`src/rtl/ahb_dma_pkg.sv`:
```
//------------------------------------------------------------------------------
// ahb_dma_pkg : shared AHB encodings and field widths for the DMA bus matrix
// Rev 1.0
//------------------------------------------------------------------------------
`default_nettype none

package ahb_dma_pkg;

  localparam int TRANS_W = 2;
  localparam int SIZE_W  = 3;
  localparam int BURST_W = 3;
  localparam int PROT_W  = 4;
  localparam int RESP_W  = 2;

  typedef enum logic [TRANS_W-1:0] {
    HTRANS_IDLE   = 2'b00,
    HTRANS_BUSY   = 2'b01,
    HTRANS_NONSEQ = 2'b10,
    HTRANS_SEQ    = 2'b11
  } htrans_e;

  typedef enum logic [RESP_W-1:0] {
    HRESP_OKAY  = 2'b00,
    HRESP_ERROR = 2'b01
  } hresp_e;

  typedef struct packed {
    logic [TRANS_W-1:0] trans;
    logic               write;
    logic [SIZE_W-1:0]  size;
    logic [BURST_W-1:0] burst;
    logic [PROT_W-1:0]  prot;
    logic               mastlock;
  } ahb_ctrl_t;

endpackage

`default_nettype wire

```
`src/rtl/ahb_dma_input_stage_if.sv`:
```
//------------------------------------------------------------------------------
// ahb_dma_input_stage_if : master-port bus, decoder feedback and decoder request
// Rev 1.0
//------------------------------------------------------------------------------
`default_nettype none

interface ahb_dma_input_stage_if
  import ahb_dma_pkg::*;
#(
  parameter int ADDR_W = 32
);
  logic                HSELS;
  logic [ADDR_W-1:0]   HADDRS;
  logic [TRANS_W-1:0]  HTRANSS;
  logic                HWRITES;
  logic [SIZE_W-1:0]   HSIZES;
  logic [BURST_W-1:0]  HBURSTS;
  logic [PROT_W-1:0]   HPROTS;
  logic                HMASTLOCKS;
  logic                HREADYS;
  logic                active_dec;
  logic                readyout_dec;
  logic [RESP_W-1:0]   resp_dec;

  logic                sel_op;
  logic [ADDR_W-1:0]   addr_op;
  logic [TRANS_W-1:0]  trans_op;
  logic                write_op;
  logic [SIZE_W-1:0]   size_op;
  logic [BURST_W-1:0]  burst_op;
  logic [PROT_W-1:0]   prot_op;
  logic                mastlock_op;
  logic                held_tran_op;
  logic                HREADYOUTS;
  logic [RESP_W-1:0]   HRESPS;

  modport slave (
    input  HSELS, HADDRS, HTRANSS, HWRITES, HSIZES, HBURSTS, HPROTS,
           HMASTLOCKS, HREADYS, active_dec, readyout_dec, resp_dec,
    output sel_op, addr_op, trans_op, write_op, size_op, burst_op, prot_op,
           mastlock_op, held_tran_op, HREADYOUTS, HRESPS
  );

  modport master (
    output HSELS, HADDRS, HTRANSS, HWRITES, HSIZES, HBURSTS, HPROTS,
           HMASTLOCKS, HREADYS, active_dec, readyout_dec, resp_dec,
    input  sel_op, addr_op, trans_op, write_op, size_op, burst_op, prot_op,
           mastlock_op, held_tran_op, HREADYOUTS, HRESPS
  );

endinterface

`default_nettype wire

```
`src/rtl/ahb_dma_input_stage.sv`:
```
//------------------------------------------------------------------------------
// ahb_dma_input_stage : holds a master's address phase until its output stage
// grants it, and stalls the master until the held transfer's data phase ends.
// Rev 1.0
//------------------------------------------------------------------------------
`default_nettype none

module ahb_dma_input_stage
  import ahb_dma_pkg::*;
#(
  parameter int ADDR_W = 32
)(
  input wire                    HCLK,
  input wire                    HRESETn,
  ahb_dma_input_stage_if.slave  bus
);

  ahb_ctrl_t           r_ctrl;
  logic [ADDR_W-1:0]   r_addr;
  logic                r_pend;
  logic                r_dphase;

  ahb_ctrl_t           w_live;
  ahb_ctrl_t           w_ctrl;
  logic [ADDR_W-1:0]   w_addr;
  logic [TRANS_W-1:0]  w_trans_op;
  logic                w_new_tran;
  logic                w_err_abort;
  logic                w_readyout;
  logic [RESP_W-1:0]   w_resp;

  assign w_new_tran = bus.HSELS & bus.HREADYS & bus.HTRANSS[1];

  // First ERROR cycle with the master going IDLE: drop the held transfer.
  assign w_err_abort = r_pend & r_dphase & ~bus.readyout_dec &
                       (bus.resp_dec == HRESP_ERROR) &
                       (bus.HTRANSS == HTRANS_IDLE);

  always_comb begin
    w_live          = '0;
    w_live.trans    = bus.HTRANSS;
    w_live.write    = bus.HWRITES;
    w_live.size     = bus.HSIZES;
    w_live.burst    = bus.HBURSTS;
    w_live.prot     = bus.HPROTS;
    w_live.mastlock = bus.HMASTLOCKS;
  end

  always_ff @(posedge HCLK or negedge HRESETn) begin
    if (!HRESETn) begin
      r_ctrl <= '0;
      r_addr <= '0;
    end else if (w_new_tran) begin
      r_ctrl <= w_live;
      r_addr <= bus.HADDRS;
    end
  end

  always_ff @(posedge HCLK or negedge HRESETn) begin
    if (!HRESETn) begin
      r_pend   <= 1'b0;
      r_dphase <= 1'b0;
    end else begin
      if (w_new_tran & ~bus.active_dec)
        r_pend <= 1'b1;
      else if (bus.active_dec | w_err_abort)
        r_pend <= 1'b0;

      // An accept in the completing cycle starts the next data phase at once.
      if (bus.active_dec & w_trans_op[1])
        r_dphase <= 1'b1;
      else if (bus.readyout_dec)
        r_dphase <= 1'b0;
    end
  end

  assign w_ctrl = r_pend ? r_ctrl : w_live;
  assign w_addr = r_pend ? r_addr : bus.HADDRS;

  // A held beat may have lost the output stage, so it always restarts the burst.
  always_comb begin
    w_trans_op = w_ctrl.trans;
    if (r_pend && (r_ctrl.trans == HTRANS_SEQ))
      w_trans_op = HTRANS_NONSEQ;
  end

  always_comb begin
    w_readyout = 1'b1;
    w_resp     = HRESP_OKAY;
    if (r_pend & ~bus.active_dec)
      w_readyout = 1'b0;
    else if (r_dphase)
      w_readyout = bus.readyout_dec;
    if (r_dphase)
      w_resp = bus.resp_dec;
  end

  assign bus.sel_op       = r_pend | (bus.HSELS & bus.HREADYS);
  assign bus.addr_op      = w_addr;
  assign bus.trans_op     = w_trans_op;
  assign bus.write_op     = w_ctrl.write;
  assign bus.size_op      = w_ctrl.size;
  assign bus.burst_op     = w_ctrl.burst;
  assign bus.prot_op      = w_ctrl.prot;
  assign bus.mastlock_op  = w_ctrl.mastlock;
  assign bus.held_tran_op = r_pend;
  assign bus.HREADYOUTS   = w_readyout;
  assign bus.HRESPS       = w_resp;

endmodule

`default_nettype wire

```
`src/flat_wrapper.sv`:
```
// flat-port wrapper written by rule: the top's interface ports become plain ports
module ahb_dma_input_stage_flat import ahb_dma_pkg::*;
#(
  parameter int ADDR_W = 32
)
  (HCLK, HRESETn, bus_HSELS, bus_HADDRS, bus_HTRANSS, bus_HWRITES, bus_HSIZES, bus_HBURSTS, bus_HPROTS, bus_HMASTLOCKS, bus_HREADYS, bus_active_dec, bus_readyout_dec, bus_resp_dec, bus_sel_op, bus_addr_op, bus_trans_op, bus_write_op, bus_size_op, bus_burst_op, bus_prot_op, bus_mastlock_op, bus_held_tran_op, bus_HREADYOUTS, bus_HRESPS);
  ahb_dma_input_stage_if #(.ADDR_W(ADDR_W)) bus_i ();
  input wire HCLK;
  input wire HRESETn;
  input wire logic [$bits(bus_i.HSELS)-1:0] bus_HSELS;
  input wire logic [$bits(bus_i.HADDRS)-1:0] bus_HADDRS;
  input wire logic [$bits(bus_i.HTRANSS)-1:0] bus_HTRANSS;
  input wire logic [$bits(bus_i.HWRITES)-1:0] bus_HWRITES;
  input wire logic [$bits(bus_i.HSIZES)-1:0] bus_HSIZES;
  input wire logic [$bits(bus_i.HBURSTS)-1:0] bus_HBURSTS;
  input wire logic [$bits(bus_i.HPROTS)-1:0] bus_HPROTS;
  input wire logic [$bits(bus_i.HMASTLOCKS)-1:0] bus_HMASTLOCKS;
  input wire logic [$bits(bus_i.HREADYS)-1:0] bus_HREADYS;
  input wire logic [$bits(bus_i.active_dec)-1:0] bus_active_dec;
  input wire logic [$bits(bus_i.readyout_dec)-1:0] bus_readyout_dec;
  input wire logic [$bits(bus_i.resp_dec)-1:0] bus_resp_dec;
  output wire logic [$bits(bus_i.sel_op)-1:0] bus_sel_op;
  output wire logic [$bits(bus_i.addr_op)-1:0] bus_addr_op;
  output wire logic [$bits(bus_i.trans_op)-1:0] bus_trans_op;
  output wire logic [$bits(bus_i.write_op)-1:0] bus_write_op;
  output wire logic [$bits(bus_i.size_op)-1:0] bus_size_op;
  output wire logic [$bits(bus_i.burst_op)-1:0] bus_burst_op;
  output wire logic [$bits(bus_i.prot_op)-1:0] bus_prot_op;
  output wire logic [$bits(bus_i.mastlock_op)-1:0] bus_mastlock_op;
  output wire logic [$bits(bus_i.held_tran_op)-1:0] bus_held_tran_op;
  output wire logic [$bits(bus_i.HREADYOUTS)-1:0] bus_HREADYOUTS;
  output wire logic [$bits(bus_i.HRESPS)-1:0] bus_HRESPS;
  assign bus_i.HSELS = bus_HSELS;
  assign bus_i.HADDRS = bus_HADDRS;
  assign bus_i.HTRANSS = bus_HTRANSS;
  assign bus_i.HWRITES = bus_HWRITES;
  assign bus_i.HSIZES = bus_HSIZES;
  assign bus_i.HBURSTS = bus_HBURSTS;
  assign bus_i.HPROTS = bus_HPROTS;
  assign bus_i.HMASTLOCKS = bus_HMASTLOCKS;
  assign bus_i.HREADYS = bus_HREADYS;
  assign bus_i.active_dec = bus_active_dec;
  assign bus_i.readyout_dec = bus_readyout_dec;
  assign bus_i.resp_dec = bus_resp_dec;
  assign bus_sel_op = bus_i.sel_op;
  assign bus_addr_op = bus_i.addr_op;
  assign bus_trans_op = bus_i.trans_op;
  assign bus_write_op = bus_i.write_op;
  assign bus_size_op = bus_i.size_op;
  assign bus_burst_op = bus_i.burst_op;
  assign bus_prot_op = bus_i.prot_op;
  assign bus_mastlock_op = bus_i.mastlock_op;
  assign bus_held_tran_op = bus_i.held_tran_op;
  assign bus_HREADYOUTS = bus_i.HREADYOUTS;
  assign bus_HRESPS = bus_i.HRESPS;
  ahb_dma_input_stage #(.ADDR_W(ADDR_W)) u_core (.HCLK(HCLK), .HRESETn(HRESETn), .bus(bus_i));
endmodule
```
`config.mk`:
```
export PLATFORM = ihp-sg13g2
export DESIGN_NAME = ahb_dma_input_stage_flat
export DESIGN_NICKNAME = d
export VERILOG_FILES = /design/src/rtl/ahb_dma_pkg.sv /design/src/rtl/ahb_dma_input_stage_if.sv /design/src/rtl/ahb_dma_input_stage.sv /design/src/flat_wrapper.sv
export SDC_FILE = /design/constraint.sdc
export NUM_CORES = 1
export LEC_CHECK = 0
export ABC_AREA = 1
export BUFFER_PORTS_ARGS = -buffer_cell sg13g2_buf_1
export CAP_MARGIN = 20
export CORE_ASPECT_RATIO = 0.7
export CORE_MARGIN = 20
export CORE_UTILIZATION = 41
export CTS_BUF_LIST = sg13g2_buf_8
export DETAILED_ROUTE_END_ITERATION = 8
export MAX_ROUTING_LAYER = Metal4
export PLACE_DENSITY = 0.71
export SLEW_MARGIN = 20
export SYNTH_ARGS = -nofsm -noshare
export SYNTH_HDL_FRONTEND = slang
export SYNTH_SLANG_ARGS = --single-unit
export TNS_END_PERCENT = 100
```
`constraint.sdc`:
```
create_clock -name HCLK -period 0.8 [get_ports HCLK]
set_clock_uncertainty 0.2 [all_clocks]
set_input_delay 0.04 -clock HCLK [delete_from_list [all_inputs] [get_ports HCLK]]
set_output_delay 0.04 -clock HCLK [all_outputs]
set_load 0.005 [all_outputs]
```
==> summary.md, run 1 <==
| Metric | Value |
|---|---|
| Status | finished with violations |
| Failing checks | hold timing, setup timing |
| Hold WC Path Type | primary input to flip-flop |
| Routed Antenna Nets | 0 |
| Fin Hold WS | -79.5 ps |
| Worst Path Max Fanout | 7 |
| Synthesized area | 4680 µm² |
| Hold-critical path endpoint | u_core.r_addr[26] |
| Syn nets | 372 |
| Max clock buf depth | 2 |
| Total Wirelength | 11.7 mm |
| Area contributors post-synth | dfrbpq_1, o21ai_1, nand2_1 |
| DP HPWL | 8.53 mm |
| RSZ-0062 raised after global routing | yes |
| Synth Area per Inst | 14.7 µm² |
| GRT Total Usage | 0.103 |
| Layout cell share with drive strength beyond 1 | 0.249 |
| Hold Crit Start | bus_HADDRS[26] |
| Die X | 168 µm |
| Reg2reg end | u_core.bus.held_tran_op |
| Library cells used by synthesis | 15 |
| Max-Cap Viols | 0 |
| Sequential-to-total area share from yosys stat | 0.502 |
| CTS buffer count | 9 |
| Area delta synth->final | 57.4% |
| Fin util | 0.697 |
| Crit share post-route | 1.37 |
| Warnings from Yosys | 1 |
| Worst Setup Start Kind | flip-flop |
| Worst-path clk slew | 30 ps |
| WL/cell | 22.0 µm |
| Max-fanout violation count | 0 |
| Via count | 2728 |
| First-pass GRT wire length | 17.9 mm |
| Worst-Margin Slew | 134 ps |
| CP startpoint | u_core.bus.held_tran_op |
| Metal3 wire len | 5.12 mm |
| Storage cell area | 2360 µm² |
| Initial DRC count | 114 |
| Hold depth | 3 |
| Leakage power | 269 nW |
| Min Tclk post-route | 1090 ps |
| Area of the core | 10600 µm² |
| Number of global-route vias before repair | 2792 |
| CTS tree | built |
| Worst reg-to-reg path cell count | 7 |
| Gr ovfl total | 0 |
| Final Hold Viols | 4 |
| Largest net degree at the start of global routing | 9 |
| Drt pass-1 iters | 4 |
| Top-count cell post-synth | nand2_1 |
| Post-synth top area share | 0.502 |
| Number of synthesized register bits | 48 |
| Initial Util | 0.443 |
| IO Pins | 105 |
| H-tree levels | 3 |
| Diode count | 0 |
| Final Worst Setup Slack | -294 ps |
| Top sig layer | Metal4 |
| Fmax | 914 MHz |
| Cell taking the most area after synthesis | dfrbpq_1 |
| Post-synth top cells | nand2_1, o21ai_1, inv_1 |
| Metal2 Wirelength | 6.33 mm |
| Reg-to-reg startpoint | u_core.bus.held_tran_op |
| Fin nets | 580 |
| Critical Path End Type | output port |
| CP Data Required Time | 560 ps |
| FF-to-FF setup slack | -210 ps |
| DRC violation count after routing | 0 |
| Setup violations, final | 52 |
| Max-slew violations | 0 |
| Clock Sinks | 48 |
| Pwr Density | 862 nW/µm² |
| WP data arrival | 850 ps |
| Main synth FF type | dfrbpq_1 |
| Via density | 5.14 |
| Well Taps | 0 |
| Chip height | 129 µm |
| CTS Hold Bufs | 47 |
| Area of the die | 21700 µm² |
| Initial antenna violation count | 0 |
| Mapped Cells | 318 |
| Crit path kind | flip-flop to output port |
| Clk root buf | buf_8 |
| Setup WS pre-CTS | -130 ps |
| Multi-input logic area | 1770 µm² |
| Metal4 routed WL | 238 µm |
| Peak VDD IR | 0.0108 V |
| Max-slew headroom | 0.947 |
| Routability Congestion | 0.701 |
| PortBufs | 104 |
| Core Rows | 22 |
| Clk Latency, worst-skew pair | 170 ps |
| Fillers | 509 |
[cell usage in the layout (no fill, tap or decap)]
master / n
buf_1: 91
o21ai_1: 90
nand2_1: 64
inv_1: 55
dfrbpq_1: 46
dlygate4sd3_1: 39
buf_2: 38
nand2_2: 35
buf_8: 33
buf_4: 14
dlygate4sd2_1: 8
buf_16: 4
nor2_2: 2
a21oi_2: 2
dfrbpq_2: 2
inv_8: 1
a21o_1: 1
inv_2: 1
nand3_1: 1
nand2b_1: 1
nor2_1: 1
nor3_1: 1
or2_1: 1
[power breakdown]
group          internal [W]  switching, W
clock network      0.000853      0.000580
logic              0.000609      0.000461
registers           0.00369      0.000162
total               0.00515       0.00120
[critical path, cell delays in order (launching register included)]
cell and delay [ps]:
dfrbpq_2 260, buf_8 130, buf_8 80, nand2_2 40
o21ai_1 50, buf_2 110
[timing repair]
item,4_1_cts,5_1_grt
resized for setup,60,42
setup buffers,6,5
pin swaps,5,8
setup endpoints to repair,53,61
endpoints found under the hold margin,53,2
gates cloned,0,0
[logic make-up after synthesis]
group / count (synthesis) / synth area share
simple gates: 106 / 0.166
compound gates: 93 / 0.181
buf+inv: 71 / 0.151
flops: 48 / 0.502
[flip-flops by register name, indices dropped and copies added (netlist names)]
register	flops
u_core.r_addr	32
u_core.r_ctrl	14
u_core.r_dphase	1
u_core.bus.held_tran_op	1
[worst max-delay path by stage]
| stage | cells after the start | slack [ps] | to |
|---|---|---|---|
| after floorplan | 6 | 6 | u_core.bus.held_tran_op |
| after global placement | 7 | -100 | u_core.r_addr[2] |
| after detailed placement | 5 | -130 | bus_addr_op[10] |
| after CTS | 5 | -270 | bus_prot_op[0] |
| after global routing | 4 | -350 | bus_burst_op[0] |
| final | 5 | -290 | bus_addr_op[29] |
[final cells by class]
cell class | instances | area share
timing repair buffer | 218 | 0.368
sequential | 48 | 0.320
multi-input combinational | 199 | 0.240
inverter | 50 | 0.0389
clock buffer | 9 | 0.0288
clock inverter | 7 | 0.00517
[metrics by stage]
step / TNS (ps) / instances / total power, W / hold slack (ps) / instance area (µm²)
after floorplan: 0 / 318 / 0.00421 / -64.5 / 4700
after global placement: -6630 / 457 / 0.00461 / 26.1 / 5870
after detailed placement: -7500 / 457 / 0.00464 / 31.1 / 5870
after CTS: -12380 / 526 / 0.00633 / -93.4 / 7210
after global routing: -16490 / 531 / 0.00659 / -66.0 / 7370
final: -13190 / 531 / 0.00635 / -79.5 / 7370
[per-layer routing]
metal	vias up	global-route usage
Metal4	0	0.000879
Metal2	1214	0.191
Metal5	-	-
Metal3	57	0.114
Metal1	1457	-
(Power assumes the default switching activity.)
==> run 2, diff against run 1 <==
--- a/config.mk
+++ b/config.mk
@@ -6,10 +6,11 @@
 export NUM_CORES = 1
 export LEC_CHECK = 0
 export ABC_AREA = 1
-export BUFFER_PORTS_ARGS = -buffer_cell sg13g2_buf_1
+export ABC_CLOCK_PERIOD_IN_PS = 800
+export BUFFER_PORTS_ARGS = -buffer_cell sg13g2_buf_2
 export CAP_MARGIN = 20
 export CORE_ASPECT_RATIO = 0.7
-export CORE_MARGIN = 20
+export CORE_MARGIN = 25
 export CORE_UTILIZATION = 41
 export CTS_BUF_LIST = sg13g2_buf_8
 export DETAILED_ROUTE_END_ITERATION = 8
==> summary.md, run 2 (synthesized netlist as in run 1, its figures left out) <==
| Metric | Value |
|---|---|
| Status | finished with violations |
| Failing checks | hold timing, setup timing |
| Max-fanout violation count | 0 |
| Min Tclk post-route | 1100 ps |
| Worst-path clk slew | 30 ps |
| Area of the die | 24800 µm² |
| Total Power | 0.00642 W |
| Hold Crit Start | bus_readyout_dec |
| IO Pins | 105 |
| Crit path kind | flip-flop to output port |
| Crit share post-route | 1.37 |
| Top flop regs | u_core.r_addr x32, u_core.r_ctrl x14 |
| GRT Total Usage | 0.0912 |
| Fin Hold WS | -55.7 ps |
| Worst-Margin Slew | 127 ps |
| Routed Antenna Nets | 0 |
| Crit-path slowest cell | dfrbpq_2 |
| Drt pass-1 iters | 4 |
| Hold-critical path endpoint | u_core.bus.held_tran_op |
| Worst reg-to-reg path cell count | 6 |
| H-tree levels | 3 |
| Area of the core | 11100 µm² |
| Worst Setup Start Kind | flip-flop |
| Hold depth | 5 |
| CP Data Required Time | 560 ps |
| Routability Congestion | 0.672 |
| CP Buf/Inv Count | 4 |
| WP data arrival | 860 ps |
| Final Worst Setup Slack | -300 ps |
| Setup violations, final | 95 |
| Worst Path Max Fanout | 7 |
| Clk root buf | buf_8 |
| Area delta synth->final | 59.2% |
| DRC violation count after routing | 0 |
| PortBufs | 104 |
| Max reg flops | 32 |
| Leakage power | 307 nW |
| Reg2reg end | u_core.r_dphase |
| Max incr delay on CP | 220 ps |
| Total Wirelength | 12.5 mm |
| Reg-to-reg startpoint | u_core.bus.held_tran_op |
| Fmax | 909 MHz |
| DP Area | 5930 µm² |
| Initial Util | 0.423 |
| WL/cell | 23.8 µm |
| Initial antenna violation count | 0 |
| Crit-path cells | buf_8, buf_16, buf_16, o21ai_1, buf_2 |
| Die X | 178 µm |
| Cell mode on critical path | buf_16 |
| Post-route cell area | 7460 µm² |
| DP HPWL | 9.16 mm |
| Via density | 5.15 |
| CP delay by family, top | buffers and inverters |
| Max clock buf depth | 2 |
| Well Taps | 0 |
| Commonest non-fill, non-tap cell in the layout | buf_2 |
| Core Rows | 23 |
| CTS tree | built |
| Final Hold Viols | 1 |
| Non-filler cells, final | 523 |
| Fin nets | 572 |
| First-pass GRT wire length | 18.1 mm |
| Critical Path End Type | output port |
| Gr ovfl total | 0 |
| Most flops, register | u_core.r_addr |
| Pwr Density | 861 nW/µm² |
| Max-slew violations | 0 |
| Max-slew headroom | 0.949 |
| Commonest non-fill, non-tap cells in the layout | buf_2, o21ai_1, nand2_1, inv_1, dfrbpq_1 |
| Largest net degree at the start of global routing | 9 |
| Diode count | 0 |
| Placed cells | 455 |
| CTS buffer count | 9 |
| Hold WC Path Type | primary input to flip-flop |
| Max-Cap Viols | 0 |
| Chip height | 139 µm |
| Number of global-route vias before repair | 2770 |
| RSZ-0062 raised after global routing | yes |
| Clk Latency, worst-skew pair | 170 ps |
| FF-to-FF setup slack | -140 ps |
| Initial DRC count | 118 |
| Peak VDD IR | 0.0154 V |
| Layout cell share with drive strength beyond 1 | 0.358 |
| Clock Sinks | 48 |
| Via count | 2692 |
run 2: worst min-delay path, cell delays in order:
cell and delay [ps]:
buf_2 60, nor3_1 40, nand2_1 40, nand2_1 40, nand2_1 30
run 2: how the worst max path moves through the flow:
stage / start / to / slack [ps] / depth (start not counted)
after floorplan: u_core.bus.held_tran_op / u_core.bus.held_tran_op / 6 / 6
after global placement: u_core.bus.held_tran_op / bus_addr_op[6] / -130 / 5
after detailed placement: u_core.bus.held_tran_op / bus_size_op[1] / -270 / 6
after CTS: u_core.bus.held_tran_op / bus_write_op / -300 / 5
after global routing: u_core.bus.held_tran_op / bus_addr_op[6] / -370 / 5
final: u_core.bus.held_tran_op / bus_write_op / -300 / 5
run 2: repair_timing:
item	CTS	global route
hold buffers	48	1
setup endpoints to repair	53	108
endpoints found under the hold margin	57	11
setup buffers	3	2
pin swaps	19	14
resized for setup	29	37
cloned	0	0
run 2: area by class of cell:
cell class | instances | area, µm²
Inverter | 50 | 274
Multi-Input combinational cell | 199 | 1720
Clock buffer | 9 | 212
Sequential cell | 48 | 2350
Fill cell | 505 | 3600
Clock inverter | 7 | 38.1
Timing Repair Buffer | 210 | 2860
run 2: routing by layer:
| metal | track usage | up-vias | wire length [µm] |
|---|---|---|---|
| Metal1 | - | 1442 | - |
| Metal2 | 0.155 | 1204 | 6600 |
| Metal3 | 0.112 | 46 | 5680 |
| Metal5 | - | - | 0 |
| Metal4 | 0 | 0 | 171 |
run 2: metrics by stage:
stage / util / setup WS [ps] / TNS [ps] / hold WS (ps)
floorplan: - / 6.01 / 0 / -64.5
global placement: 0.535 / -125 / -7140 / 18.7
detailed placement: 0.536 / -271 / -8390 / 29.3
CTS: 0.653 / -295 / -17400 / -72.0
global route: 0.674 / -371 / -20890 / -60.0
finish: 0.674 / -300 / -16600 / -55.7
run 2: report_power, final:
group / internal (W) / switching [W]
registers: 0.00368 / 0.000159
clock network: 0.000854 / 0.000602
logic: 0.000653 / 0.000469
total: 0.00519 / 0.00123
==> run 3, diff against run 2 <==
--- a/config.mk
+++ b/config.mk
@@ -11,11 +11,11 @@
 export CAP_MARGIN = 20
 export CORE_ASPECT_RATIO = 0.7
 export CORE_MARGIN = 25
-export CORE_UTILIZATION = 41
+export CORE_UTILIZATION = 47
 export CTS_BUF_LIST = sg13g2_buf_8
 export DETAILED_ROUTE_END_ITERATION = 8
 export MAX_ROUTING_LAYER = Metal4
-export PLACE_DENSITY = 0.71
+export PLACE_DENSITY = 0.8
 export SLEW_MARGIN = 20
 export SYNTH_ARGS = -nofsm -noshare
 export SYNTH_HDL_FRONTEND = slang
==> summary.md, run 3 (synthesized netlist as in run 1, its figures left out) <==
| Metric | Value |
|---|---|
| Status | finished with violations |
| Failing checks | hold timing, setup timing |
| Max-slew headroom | 0.949 |
| Max-slew violations | 0 |
| H-tree levels | 3 |
| CP Buf/Inv Count | 5 |
| Initial antenna violation count | 0 |
| Fin Hold WS | -59.3 ps |
| Pwr Density | 861 nW/µm² |
| IO Pins | 105 |
| Area delta synth->final | 58.7% |
| Hold WC Path Type | primary input to flip-flop |
| Most flops, register | u_core.r_addr |
| Largest net degree at the start of global routing | 9 |
| Drt pass-1 iters | 4 |
| Routability Congestion | 0.691 |
| GRT Total Usage | 0.104 |
| Initial DRC count | 236 |
| Crit path kind | flip-flop to output port |
| Via count | 2853 |
| Clock Sinks | 48 |
| Worst-path clk slew | 30 ps |
| Final Worst Setup Slack | -336 ps |
| Commonest non-fill, non-tap cells in the layout | buf_2, o21ai_1, nand2_1, inv_1, dfrbpq_1 |
| Crit-path slowest cell | dfrbpq_2 |
| First-pass GRT wire length | 19.0 mm |
| Leakage power | 201 nW |
| Setup WS pre-CTS | -394 ps |
| Total Wirelength | 12.6 mm |
| CP Data Required Time | 560 ps |
| Max-Cap Viols | 0 |
| Number of global-route vias before repair | 2818 |
| Area of the die | 22600 µm² |
| Max clock buf depth | 2 |
| RSZ-0062 raised after global routing | yes |
| Critical Path End Type | output port |
| Max incr delay on CP | 200 ps |
| Layout cell share with drive strength beyond 1 | 0.328 |
| Max reg flops | 32 |
| Area of the core | 9410 µm² |
| Core Rows | 21 |
| Diode count | 0 |
| Worst Setup Start Kind | flip-flop |
| Placed cells | 464 |
| CP delay by family, top | buffers and inverters |
| Commonest non-fill, non-tap cell in the layout | buf_2 |
| Max-fanout violation count | 0 |
| Peak VDD IR | 0.00995 V |
| Initial Util | 0.498 |
| Crit-path cells | buf_8, buf_16, buf_16, buf_2, o21ai_1, buf_2 |
| Fin util | 0.790 |
| WP data arrival | 900 ps |
| PortBufs | 104 |
| Setup violations, final | 56 |
| Final Hold Viols | 1 |
| Gr ovfl total | 0 |
| Clk Latency, worst-skew pair | 170 ps |
| Min Tclk post-route | 1140 ps |
| DRC violation count after routing | 0 |
| Worst Path Max Fanout | 6 |
| Via density | 5.29 |
| Non-filler cells, final | 539 |
| DP HPWL | 9.07 mm |
| CTS buffer count | 9 |
| Post-route cell area | 7430 µm² |
| Routed Antenna Nets | 0 |
| Worst-Margin Slew | 129 ps |
| Fillers | 388 |
| Fin nets | 588 |
| Die X | 169 µm |
| Top flop regs | u_core.r_addr x32, u_core.r_ctrl x14 |
| Chip height | 134 µm |
| DP Area | 5940 µm² |
| Crit share post-route | 1.42 |
| WL/cell | 23.4 µm |
| CTS tree | built |
| Clk root buf | buf_8 |
| Fmax | 880 MHz |
| Well Taps | 0 |
[run 3: changes by cell type in the layout (fill, tap and decap cells not counted), sizes merged]
cell	delta
dlygate4sd3	+1
buf	+15
[run 3: repair_timing]
action / CTS / global route
pin swaps: 13 / 15
setup endpoints to repair: 53 / 66
endpoints found under the hold margin: 53 / 5
setup buffers: 6 / 6
hold buffers: 49 / 1
gates resized for setup: 34 / 22
[run 3: area by class of cell]
| cell class | count | area, µm² | share of cell area |
|---|---|---|---|
| Timing Repair Buffer | 226 | 2870 | 0.386 |
| Clock inverter | 7 | 38.1 | 0.00513 |
| Inverter | 50 | 276 | 0.0371 |
| Sequential cell | 48 | 2360 | 0.317 |
| Multi-Input combinational cell | 199 | 1680 | 0.226 |
| Clock buffer | 9 | 212 | 0.0286 |
[run 3: final timing paths]
path | startpoint | to | slack (ps) | cells after the start
max | u_core.bus.held_tran_op | bus_addr_op[26] | -340 | 6
max in group asynchronous | HRESETn | u_core.r_ctrl[7] | -10 | 3
min reg2reg | u_core.r_addr[0] | u_core.r_addr[0] | 90 | 2
min | bus_readyout_dec | u_core.bus.held_tran_op | -60 | 5
max reg2reg | u_core.bus.held_tran_op | u_core.r_dphase | -170 | 6
min in group asynchronous | HRESETn | u_core.r_addr[20] | 20 | 3
[run 3: layer usage]
layer	vias up	routed length, µm	track usage
Metal5	-	0	-
Metal4	0	325	0
Metal3	88	5350	0.113
Metal2	1290	6930	0.194
Metal1	1475	-	-
[run 3: worst reg2reg max path: stages, from the launching register on]
cell and delay [ps]:
dfrbpq_2 200, buf_2 100, inv_1 80, nor2_2 50, a21oi_1 90, nand2_1 70
nand2_1 50
[run 3: power breakdown]
| part | switching (W) | internal (W) |
|---|---|---|
| clock network | 0.000595 | 0.000853 |
| logic | 0.000471 | 0.000646 |
| registers | 0.000145 | 0.00369 |
| total | 0.00121 | 0.00518 |
[run 3: stage by stage]
step | setup TNS (ps) | total power, W
after global placement | -5060 | 0.00463
after floorplan | 0 | 0.00421
after CTS | -13810 | 0.00637
after detailed placement | -8530 | 0.00468
final | -13890 | 0.00640
after global routing | -17230 | 0.00664
